==> config.mk <==
export PLATFORM = asap7
export DESIGN_NAME = key_schedule
export DESIGN_NICKNAME = d
export VERILOG_FILES = /design/src/rtl/key_schedule.sv
export SDC_FILE = /design/constraint.sdc
export NUM_CORES = 1
export LEC_CHECK = 0
export BUFFER_PORTS_ARGS = -buffer_cell BUFx4_ASAP7_75t_R
export CORE_MARGIN = 0.75
export CORE_UTILIZATION = 30
export CORNER = BC
export CTS_BUF_LIST = BUFx4_ASAP7_75t_R BUFx8_ASAP7_75t_R
export CTS_CLUSTER_DIAMETER = 40
export DETAILED_ROUTE_END_ITERATION = 16
export PLACE_DENSITY_LB_ADDON = 0.25
export SLEW_MARGIN = 20
export SYNTH_ARGS = -nofsm -noshare
export SYNTH_HDL_FRONTEND = slang
export SYNTH_SLANG_ARGS = --single-unit
==> constraint.sdc <==
# times in ps, capacitances in fF
create_clock -name clk -period 840 [get_ports clk]
set_input_delay 168 -clock clk [delete_from_list [all_inputs] [get_ports clk]]
set_output_delay 168 -clock clk [all_outputs]
set_load 2 [all_outputs]
==> src/rtl/key_schedule.sv <==
// RC4 key-scheduling stage: fills the shared S memory with the identity
// permutation, then performs the 256 KSA swaps using a 3-byte secret key.
module key_schedule (
  input  logic        clk,
  input  logic        reset,
  input  logic        start,
  input  logic [23:0] secret_key,
  input  logic [7:0]  q_data,
  output logic        finish,
  output logic        ksa_mem_handler,
  output logic [7:0]  address,
  output logic [7:0]  data,
  output logic        wen
);

  typedef enum logic [3:0] {
    IDLE, INIT, READ_I, WAIT_I, READ_J, WAIT_J, WRITE_I, WRITE_J, DONE
  } state_t;

  state_t      state_q, state_d;
  logic [7:0]  i_q, i_d;
  logic [7:0]  j_q, j_d;
  logic [1:0]  kidx_q, kidx_d;
  logic [7:0]  si_q, si_d;
  logic [7:0]  sj_q, sj_d;

  // Byte 0 of the key is the most significant byte.
  function automatic logic [7:0] key_byte(input logic [23:0] key,
                                          input logic [1:0]  idx);
    case (idx)
      2'd0:    key_byte = key[23:16];
      2'd1:    key_byte = key[15:8];
      default: key_byte = key[7:0];
    endcase
  endfunction

  always_ff @(posedge clk) begin
    if (reset) begin
      state_q <= IDLE;
      i_q     <= 8'd0;
      j_q     <= 8'd0;
      kidx_q  <= 2'd0;
      si_q    <= 8'd0;
      sj_q    <= 8'd0;
    end else begin
      state_q <= state_d;
      i_q     <= i_d;
      j_q     <= j_d;
      kidx_q  <= kidx_d;
      si_q    <= si_d;
      sj_q    <= sj_d;
    end
  end

  always_comb begin
    state_d = state_q;
    i_d     = i_q;
    j_d     = j_q;
    kidx_d  = kidx_q;
    si_d    = si_q;
    sj_d    = sj_q;
    case (state_q)
      IDLE: begin
        if (start) begin
          state_d = INIT;
          i_d     = 8'd0;
          j_d     = 8'd0;
          kidx_d  = 2'd0;
        end
      end
      INIT: begin
        // i wraps from 255 back to 0, ready for the first swap iteration.
        i_d = i_q + 8'd1;
        if (i_q == 8'hFF) state_d = READ_I;
      end
      READ_I: state_d = WAIT_I;
      WAIT_I: begin
        si_d    = q_data;
        j_d     = j_q + q_data + key_byte(secret_key, kidx_q);
        state_d = READ_J;
      end
      READ_J: state_d = WAIT_J;
      WAIT_J: begin
        sj_d    = q_data;
        state_d = WRITE_I;
      end
      WRITE_I: state_d = WRITE_J;
      WRITE_J: begin
        if (i_q == 8'hFF) begin
          state_d = DONE;
        end else begin
          i_d     = i_q + 8'd1;
          kidx_d  = (kidx_q == 2'd2) ? 2'd0 : kidx_q + 2'd1;
          state_d = READ_I;
        end
      end
      DONE: begin
        if (!start) state_d = IDLE;
      end
      default: state_d = IDLE;
    endcase
  end

  always_comb begin
    finish          = 1'b0;
    ksa_mem_handler = 1'b0;
    address         = 8'd0;
    data            = 8'd0;
    wen             = 1'b0;
    case (state_q)
      INIT: begin
        ksa_mem_handler = 1'b1;
        address         = i_q;
        data            = i_q;
        wen             = 1'b1;
      end
      READ_I, WAIT_I: begin
        ksa_mem_handler = 1'b1;
        address         = i_q;
      end
      READ_J, WAIT_J: begin
        ksa_mem_handler = 1'b1;
        address         = j_q;
      end
      WRITE_I: begin
        ksa_mem_handler = 1'b1;
        address         = i_q;
        data            = sj_q;
        wen             = 1'b1;
      end
      WRITE_J: begin
        ksa_mem_handler = 1'b1;
        address         = j_q;
        data            = si_q;
        wen             = 1'b1;
      end
      DONE:    finish = 1'b1;
      default: ;
    endcase
  end

endmodule

==> qor.yml, run 1 <==
logic_synthesis:
  synth_seq_area_share_pct: 28.2
  ys_warn_count: 1
  synthCells: 322
  netlist_area_um2: 39.3
  yosys.cell_types.count: 36
  ys_ff_latch: 38
  syn_avg_cell_area_um2: 0.122
  syn-num-nets: 365
timing:
  worst_pin_slew_ps: 169
  tns_ps: 0
  rsz0062_at_grt: "no"
  timing.final.crit_share_pct: 53.3
  layout_min_cycle_time_ps: 448
  fmax_ghz: 2.23
  hold_slack_ps: 46.6
  finClkSkew_ps: 2.58
  hold_viol: 0
  slew_violations: 0
  setup_viol: 0
  slew_headroom_pct: 47.2
detailed_routing:
  drt-pass1-iter-count: 4
  wl_m4_um: 63
  routedWlPerCell_um: 2.03
  drc_errors: 0
  wl_um: 902
  vias: 2976
  route.m3.wl_um: 431
  top_layer_used: "M5"
  antenna_left: 0
  drt-m2-wl_um: 375
  via_per_inst: 6.70
  drtIter0Drc: 77
placed_design:
  gp_congestion: 0.559
  io_buffers: 53
  placed_area_um2: 45.3
  dp.final_hpwl_um: 695
floorplan:
  die_y_um: 13.0
  dieArea_um2: 168
  die_w_um: 13.0
  ioPinCount: 54
  fp-row-count: 42
  core_area_um2: 129
  start_util_pct: 30.4
worst_setup_path:
  reg2reg_depth: 13
  startpoint: "state_q[3]"
  crit_fanout: 11
  r2r-start: "kidx_q[1]"
  worstSetupStartpointType: "flop"
  reg2reg_slack_ps: 448
  critPathKind: "flop to output port"
  slowest_delay_ps: 68
  critPathCaptureType: "output port"
  required_ps: 672
  cp_cell_sequence: "INVx1 -> OR4x1 -> AND2x2 -> NAND2x1 -> BUFx4"
  arrival_ps: 280
  r2r-end: "j_q[7]"
  worst_path_max_delay_cell: "OR4x1"
clock_tree:
  htreeDepth: 2
  postCtsHoldBufs: 0
  clkTransAtPathRegs_ps: 18
  cts_setup_buffers: 0
  clockRootBuffer: "BUFx4"
  cts_num_sinks: 38
  cts_tree: "done"
  cts_made_buffers: 5
  clkLatencyLatePin_ps: 42
  clockBufferDepth: 2
  cts_resized: 0
layout:
  layout_commonest_cell: "BUFx4"
  drive_gt1_share_pct: 38.6
  layout.nets: 402
  antenna_cells: 0
  final_cell_mix: "58 x BUFx4, 43 x INVx1, 38 x DFFHQNx1, 30 x NAND2x1, 25 x OA211x2"
  fin_area_um2: 46.2
  area_delta_synth_final_pct: 17.4
pwr:
  powerDensity_nw_per_um2: 3660
  switching_share_pct: 30.7
  irDropWorstVdd_mv: 0.822
  pwr-share-clk_pct: 26.8
  power.internal_uw: 117
  seq_power_share_pct: 43.3
  combPwrFrac_pct: 29.9
  p_switching_uw: 51.9
  p_leak_uw: 0.0287
grt:
  grt_max_degree: 37
  grt_first_pass_wirelength_mm: 1.39
  track_usage_pct: 6.63
  overflow: 0
  grt_pass1_vias: 2672
min_path:
  whs_path_depth: 1
  holdPathEnd: "j_q[6]"
  min_path_type: "flop to flop"
  min_from: "j_q[6]"
outcome:
  status: "finished, final reports clean"
job:
  cap_violations: 0
## sequential cells by signal (all words and copies together), names as in the netlist
register / flops
state_q: 4
j_q: 8
sj_q: 8
kidx_q: 2
i_q: 8
si_q: 8
## kinds of logic (layout without fill, tap and decap cells)
group                      count (synthesis)  after routing  synth area share (%)
AOI/OAI and AO/OA                         97             97                  29.4
xor gates and xnor gates                  13             13                  5.30
adders and majority gates                 11             11                  5.15
buffers and inverters                     66            104                  9.49
DFF                                       38             38                  28.2
and+or+nand+nor                           97             97                  22.5
## power by group through the flow
stage / Sequential, uW / Combinational (uW) / Clock [uW]
after floorplan: 74.0 / 42.0 / 0
after global placement: 75.7 / 50.5 / 0
after detailed placement: 75.8 / 50.6 / 0
after CTS: 73.2 / 50.7 / 46.0
after global routing: 73.2 / 52.6 / 48.2
final: 73.2 / 50.5 / 45.3
## synthesized netlist by cell type (all sizes together)
cell	count	share of area, %
BUF	23	4.7
AND3	8	1.8
FA	8	4.2
OA21	11	2.9
OA221	1	0.59
NAND2	30	6.7
OR5	2	0.59
AO22	2	0.67
AND5	1	0.30
DFFHQN	38	28
AO32	6	1.8
AO21	20	4.5
XOR2	4	1.6
AND4	9	2.4
OAI21	4	1.2
OA211	25	7.4
XNOR2	9	3.7
OA22	1	0.37
OR3	7	1.6
AO221	2	0.74
OR4	4	1.1
MAJ	3	1.0
AOI211	3	1.3
INV	43	4.8
OR2	6	1.3
AND2	13	2.9
AOI21	3	0.89
NOR2	17	3.9
OAI22	19	7.0
## routing by layer
layer	global-route usage (%)	vias up
M1	-	1175
M2	15.4	1623
M3	13.0	148
M4	1.73	30
M5	2.09	0
M6	0	0
M7	0	-
## critical path, delay by kind of cell, from the launching register on
family                 cells  cell delay, ps
and+or+nand+nor            3             116
DFF                        1              64
buffers and inverters      2              55
## area by class of cell
class,instances,area [um^2]
flip-flops and latches,38,11.1
fillers,670,83.0
clock inverters,2,0.146
repair buffers,53,5.41
well taps,84,2.45
clock buffers,6,0.685
inverters,43,1.88
multi-input cells,218,24.5
## stage by stage
stage / std cells / setup WS [ps] / util (%) / power (uW)
global route: 444 / 383 / 35.7 / 174
CTS: 444 / 389 / 35.7 / 170
detailed placement: 436 / 353 / 35.1 / 126
global placement: 436 / 355 / 35.1 / 126
floorplan: 322 / 382 / - / 116
finish: 444 / 392 / 35.7 / 169
## worst max path at each step
stage | end | slack, ps | depth (start not counted)
floorplan | j_q[7] | 382 | 14
global placement | j_q[7] | 355 | 15
detailed placement | j_q[7] | 353 | 15
CTS | wen | 389 | 5
global route | wen | 383 | 5
finish | wen | 392 | 5
Power figures use the tool's default switching activity.
==> run 2, diff against run 1 <==
==> constraint.sdc (replaced) <==
# times in ps, capacitances in fF
create_clock -name clk -period 450 [get_ports clk]
set_input_delay 90 -clock clk [delete_from_list [all_inputs] [get_ports clk]]
set_output_delay 90 -clock clk [all_outputs]
set_load 2 [all_outputs]
==> run 2 against run 1 <==
Compared with the run above: non-clock buffer count up 1; total power up 86%; clock skew down 0.31 ps; largest cell class unchanged; clock-buffer cell count unchanged; highest routed layer unchanged; design area up 0.19%.
==> qor.yml, run 2 (synthesis gave the netlist of run 1 again) <==
outcome:
  status: "finished, final reports clean"
clock_tree:
  cts_resized: 0
  cts_tree: "done"
  postCtsHoldBufs: 0
  clkTransAtPathRegs_ps: 18
  clockRootBuffer: "BUFx4"
  cts_num_sinks: 38
  clockBufferDepth: 2
  cts_made_buffers: 5
  cts_setup_buffers: 0
  htreeDepth: 2
  clkLatencyLatePin_ps: 42
grt:
  overflow: 0
  grt_max_degree: 37
  track_usage_pct: 6.69
  grt_use_m3_pct: 13.3
  gr-usage-m4_pct: 2.14
  grt_pass1_vias: 2775
  groute.layer.m2.usage_pct: 15.3
  grt_first_pass_wirelength_mm: 1.39
  grt.busiest_layer: "M2"
timing:
  slew_violations: 0
  fmax_ghz: 2.55
  layout_min_cycle_time_ps: 393
  setup_viol: 0
  slew_headroom_pct: 48.8
  tns_ps: 0
  rsz0062_at_grt: "no"
  worst_pin_slew_ps: 164
  finClkSkew_ps: 2.28
  hold_viol: 0
  timing.final.crit_share_pct: 87.3
pwr:
  irDropWorstVdd_mv: 1.80
  p_leak_uw: 0.0288
  power_uw: 315
  powerDensity_nw_per_um2: 6810
layout:
  area_delta_synth_final_pct: 17.6
  layout.nets: 403
  antenna_cells: 0
  fillers: 658
  drive_gt1_share_pct: 38.8
  final_cell_mix: "58 x BUFx4, 43 x INVx1, 38 x DFFHQNx1, 30 x NAND2x1, 25 x OA211x2"
  layout_commonest_cell: "BUFx4"
placed_design:
  io_buffers: 53
  dp.final_hpwl_um: 704
  gp_congestion: 0.546
worst_setup_path:
  reg2reg_slack_ps: 57
  required_ps: 491
  critPathKind: "flop to flop"
  reg2reg_depth: 13
  worstSetupStartpointType: "flop"
  r2r-end: "j_q[7]"
  arrival_ps: 434
  r2r-start: "kidx_q[0]"
  crit_fanout: 17
  critPathCaptureType: "flop"
detailed_routing:
  routedWlPerCell_um: 1.99
  route.m3.wl_um: 429
  drc_errors: 0
  via_per_inst: 6.64
  wl_m4_um: 67
  antenna_left: 0
  wl_um: 887
  drtIter0Drc: 69
  drt-pass1-iter-count: 3
  vias: 2954
  drt-m2-wl_um: 362
floorplan:
  ioPinCount: 54
  core_area_um2: 129
  die_y_um: 13.0
  dieArea_um2: 168
  start_util_pct: 30.4
  fp-row-count: 42
  die_w_um: 13.0
min_path:
  holdPathEnd: "j_q[6]"
  min_from: "j_q[6]"
  whs_path_depth: 1
  min_path_type: "flop to flop"
job:
  cap_violations: 0
run 2: changes by cell type in the layout (fill, tap and decap cells not counted), sizes merged:
cell / change
BUF: +1
run 2: through the flow:
stage	util (%)	area, um^2	cells	setup slack (ps)	hold WS (ps)
2_1_floorplan	-	39.3	322	69.7	44.4
6_report	35.8	46.3	445	57.1	47.4
3_5_place_dp	35.2	45.4	437	36.7	47.2
3_3_place_gp	35.2	45.4	437	43.7	46.2
4_1_cts	35.8	46.3	445	59.9	47.4
5_1_grt	35.8	46.3	445	43.3	48.4
run 2: metal layers:
metal / up-vias / share of wire [%]
M5: 0 / 3.0
M7: - / 0
M4: 30 / 7.6
M2: 1590 / 41
M1: 1178 / -
M3: 156 / 48
M6: 0 / 0
run 2: where the power goes:
| group | switching (uW) | internal, uW | leakage [uW] | total (uW) |
|---|---|---|---|---|
| logic | 45.4 | 48.5 | 0.0220 | 93.9 |
| registers | 5.22 | 131 | 0.00626 | 136 |
| clock network | 45.6 | 39.0 | 0.000631 | 84.6 |
run 2: layout make-up:
type / count / area [um^2] / area share, %
Timing Repair Buffer: 54 / 5.50 / 11.9
Tap cell: 84 / 2.45 / 5.29
Clock inverter: 2 / 0.146 / 0.315
Clock buffer: 6 / 0.685 / 1.48
Inverter: 43 / 1.88 / 4.07
Multi-Input combinational cell: 218 / 24.5 / 53.0
Sequential cell: 38 / 11.1 / 24.0
run 2: how the worst max path moves through the flow:
stage                              start  endpoint  slack [ps]  cells after the start
after floorplan           secret_key[17]    j_q[7]          70                     14
after global placement    secret_key[17]    j_q[7]          44                     15
after detailed placement  secret_key[17]    j_q[7]          37                     15
after CTS                      kidx_q[0]    j_q[7]          60                     13
after global routing           kidx_q[0]    j_q[7]          43                     13
final                          kidx_q[0]    j_q[7]          57                     13
run 2: worst max-delay path: stages (launching register included):
cell and delay, ps:
DFFHQNx1 75, NAND2x1 23, OA211x2 22, INVx1 6
OA21x2 14, FAx1 55, INVx1 22, FAx1 26
MAJx2 28, MAJx2 22, OA221x2 25, OA211x2 24
OA211x2 22, AO221x1 22
==> run 3, diff against run 2 <==
--- a/config.mk
+++ b/config.mk
@@ -9,7 +9,7 @@
 export CORE_MARGIN = 0.75
 export CORE_UTILIZATION = 30
 export CORNER = BC
-export CTS_BUF_LIST = BUFx4_ASAP7_75t_R BUFx8_ASAP7_75t_R
+export CTS_BUF_LIST = BUFx8_ASAP7_75t_R BUFx16f_ASAP7_75t_R
 export CTS_CLUSTER_DIAMETER = 40
 export DETAILED_ROUTE_END_ITERATION = 16
 export PLACE_DENSITY_LB_ADDON = 0.25
==> run 3 against run 2 <==
Compared with the run above: global-route usage is essentially flat; sequential power is essentially flat; routed wire length grew 0.68%; cell count is the same; first-iteration DRC count grew 4.3%; critical path depth is the same; design area grew 0.79%; non-clock buffer count is the same; total power grew 8.4%; via count grew 0.98%; flip-flop and latch count is the same; fmax is essentially flat.
==> qor.yml, run 3 (synthesis gave the netlist of run 1 again) <==
grt:
  grt_max_degree: 37
  grt_first_pass_wirelength_mm: 1.39
  track_usage_pct: 6.70
  grt_pass1_vias: 2768
  overflow: 0
clock_tree:
  clkTransAtPathRegs_ps: 13
  clockBufferDepth: 2
  postCtsHoldBufs: 0
  cts_tree: "done"
  cts_num_sinks: 38
  cts_resized: 0
  clkLatencyLatePin_ps: 37
  htreeDepth: 2
  clockRootBuffer: "BUFx8"
  cts_made_buffers: 5
  cts_setup_buffers: 0
detailed_routing:
  via_per_inst: 6.70
  drc_errors: 0
  drtIter0Drc: 72
  vias: 2983
  routedWlPerCell_um: 2.01
  drt-pass1-iter-count: 3
  wl_um: 893
  antenna_left: 0
layout:
  drive_gt1_share_pct: 38.8
  area_delta_synth_final_pct: 18.5
  final_cell_mix: "53 x BUFx4, 43 x INVx1, 38 x DFFHQNx1, 30 x NAND2x1, 25 x OA211x2"
  antenna_cells: 0
  fillers: 661
  layout_commonest_cell: "BUFx4"
  layout.nets: 403
job:
  cap_violations: 0
pwr:
  pwr-share-clk_pct: 32.2
  combPwrFrac_pct: 27.5
  switching_share_pct: 28.8
  p_switching_uw: 98.2
  powerDensity_nw_per_um2: 7320
  irDropWorstVdd_mv: 2.14
  power.internal_uw: 243
  power_uw: 341
  seq_power_share_pct: 40.2
  p_leak_uw: 0.0292
floorplan:
  ioPinCount: 54
  die_w_um: 13.0
  start_util_pct: 30.4
  core_area_um2: 129
  die_y_um: 13.0
  fp-row-count: 42
  dieArea_um2: 168
worst_setup_path:
  crit_fanout: 17
  critPathCaptureType: "flop"
  worst_path_max_delay_cell: "DFFHQNx1"
  reg2reg_depth: 13
  cp_cell_sequence: "NAND2x1 -> OA211x2 -> INVx1 -> OA21x2 -> FAx1 -> INVx1 -> FAx1 -> MAJx2 -> MAJx2 -> OA221x2 -> OA211x2 -> OA211x2 -> AO221x1"
  startpoint: "kidx_q[0]"
  cp_top_family: "adder cells"
  reg2reg_slack_ps: 57
  arrival_ps: 427
  r2r-start: "kidx_q[0]"
  cp_num_cells: 13
  critPathKind: "flop to flop"
  worstSetupStartpointType: "flop"
  path_buf_inv: 2
  crit_end: "j_q[7]"
  slowest_delay_ps: 73
  r2r-end: "j_q[7]"
  required_ps: 484
  worst_path_most_repeated_cell: "OA211x2"
placed_design:
  dp.final_hpwl_um: 704
  gp_congestion: 0.546
  io_buffers: 53
min_path:
  min_path_type: "flop to flop"
  min_from: "j_q[6]"
timing:
  slew_violations: 0
  finClkSkew_ps: 1.82
  worst_pin_slew_ps: 162
  timing.final.crit_share_pct: 87.3
  tns_ps: 0
  hold_viol: 0
  fmax_ghz: 2.55
  rsz0062_at_grt: "no"
  setup_viol: 0
  slew_headroom_pct: 49.5
  layout_min_cycle_time_ps: 393
outcome:
  status: "finished, final reports clean"
==> run 3: cell count changes in the layout (fill, tap and decap cells not counted) <==
cell   change
BUFx8      +5
BUFx4      -5
==> run 3: layout make-up <==
cell class | instances | area [um^2] | area share, %
flip-flops and latches | 38 | 11.1 | 23.8
clock buffers | 6 | 1.05 | 2.25
multi-input cells | 218 | 24.5 | 52.6
repair buffers | 54 | 5.50 | 11.8
well taps | 84 | 2.45 | 5.25
inverters | 43 | 1.88 | 4.03
clock inverters | 2 | 0.146 | 0.313
==> run 3: how the worst min path moves through the flow <==
| stage | endpoint | slack (ps) | cells after the start |
|---|---|---|---|
| detailed placement | j_q[6] | 47 | 1 |
| global placement | j_q[6] | 46 | 1 |
| global route | j_q[6] | 48 | 1 |
| finish | j_q[6] | 48 | 1 |
| CTS | j_q[6] | 48 | 1 |
| floorplan | j_q[6] | 44 | 1 |
==> run 3: through the flow <==
stage               cells  cell area (um^2)  util [%]  hold WS (ps)  worst slack [ps]
finish                445              46.6      36.1          47.6              57.2
floorplan             322              39.3         -          44.4              69.7
detailed placement    437              45.4      35.2          47.2              36.7
global route          445              46.6      36.1          48.5              43.4
global placement      437              45.4      35.2          46.2              43.7
CTS                   445              46.6      36.1          47.6              60.1
==> run 3: worst reg2reg max path, delay by kind of cell, from the launching register on <==
family | cells | stage delay, ps
compound gates | 6 | 130
buf+inv | 2 | 28
flops | 1 | 73
fa+ha+maj | 4 | 132
simple gates | 1 | 27
==> run 3: power by group through the flow <==
stage | Combinational (uW) | Sequential (uW) | Clock, uW
after global placement | 94.1 | 141 | 0
after CTS | 94.5 | 137 | 111
after global routing | 98.2 | 137 | 116
final | 94.0 | 137 | 110
after floorplan | 78.4 | 138 | 0
after detailed placement | 94.3 | 141 | 0
==> run 3: routing by layer <==
metal	track usage, %	vias up	wire length, um
M3	13.3	155	432
M4	2.14	30	66
M7	0	-	0
M5	1.81	0	26
M2	15.3	1620	367
M1	-	1178	-
M6	0	0	0
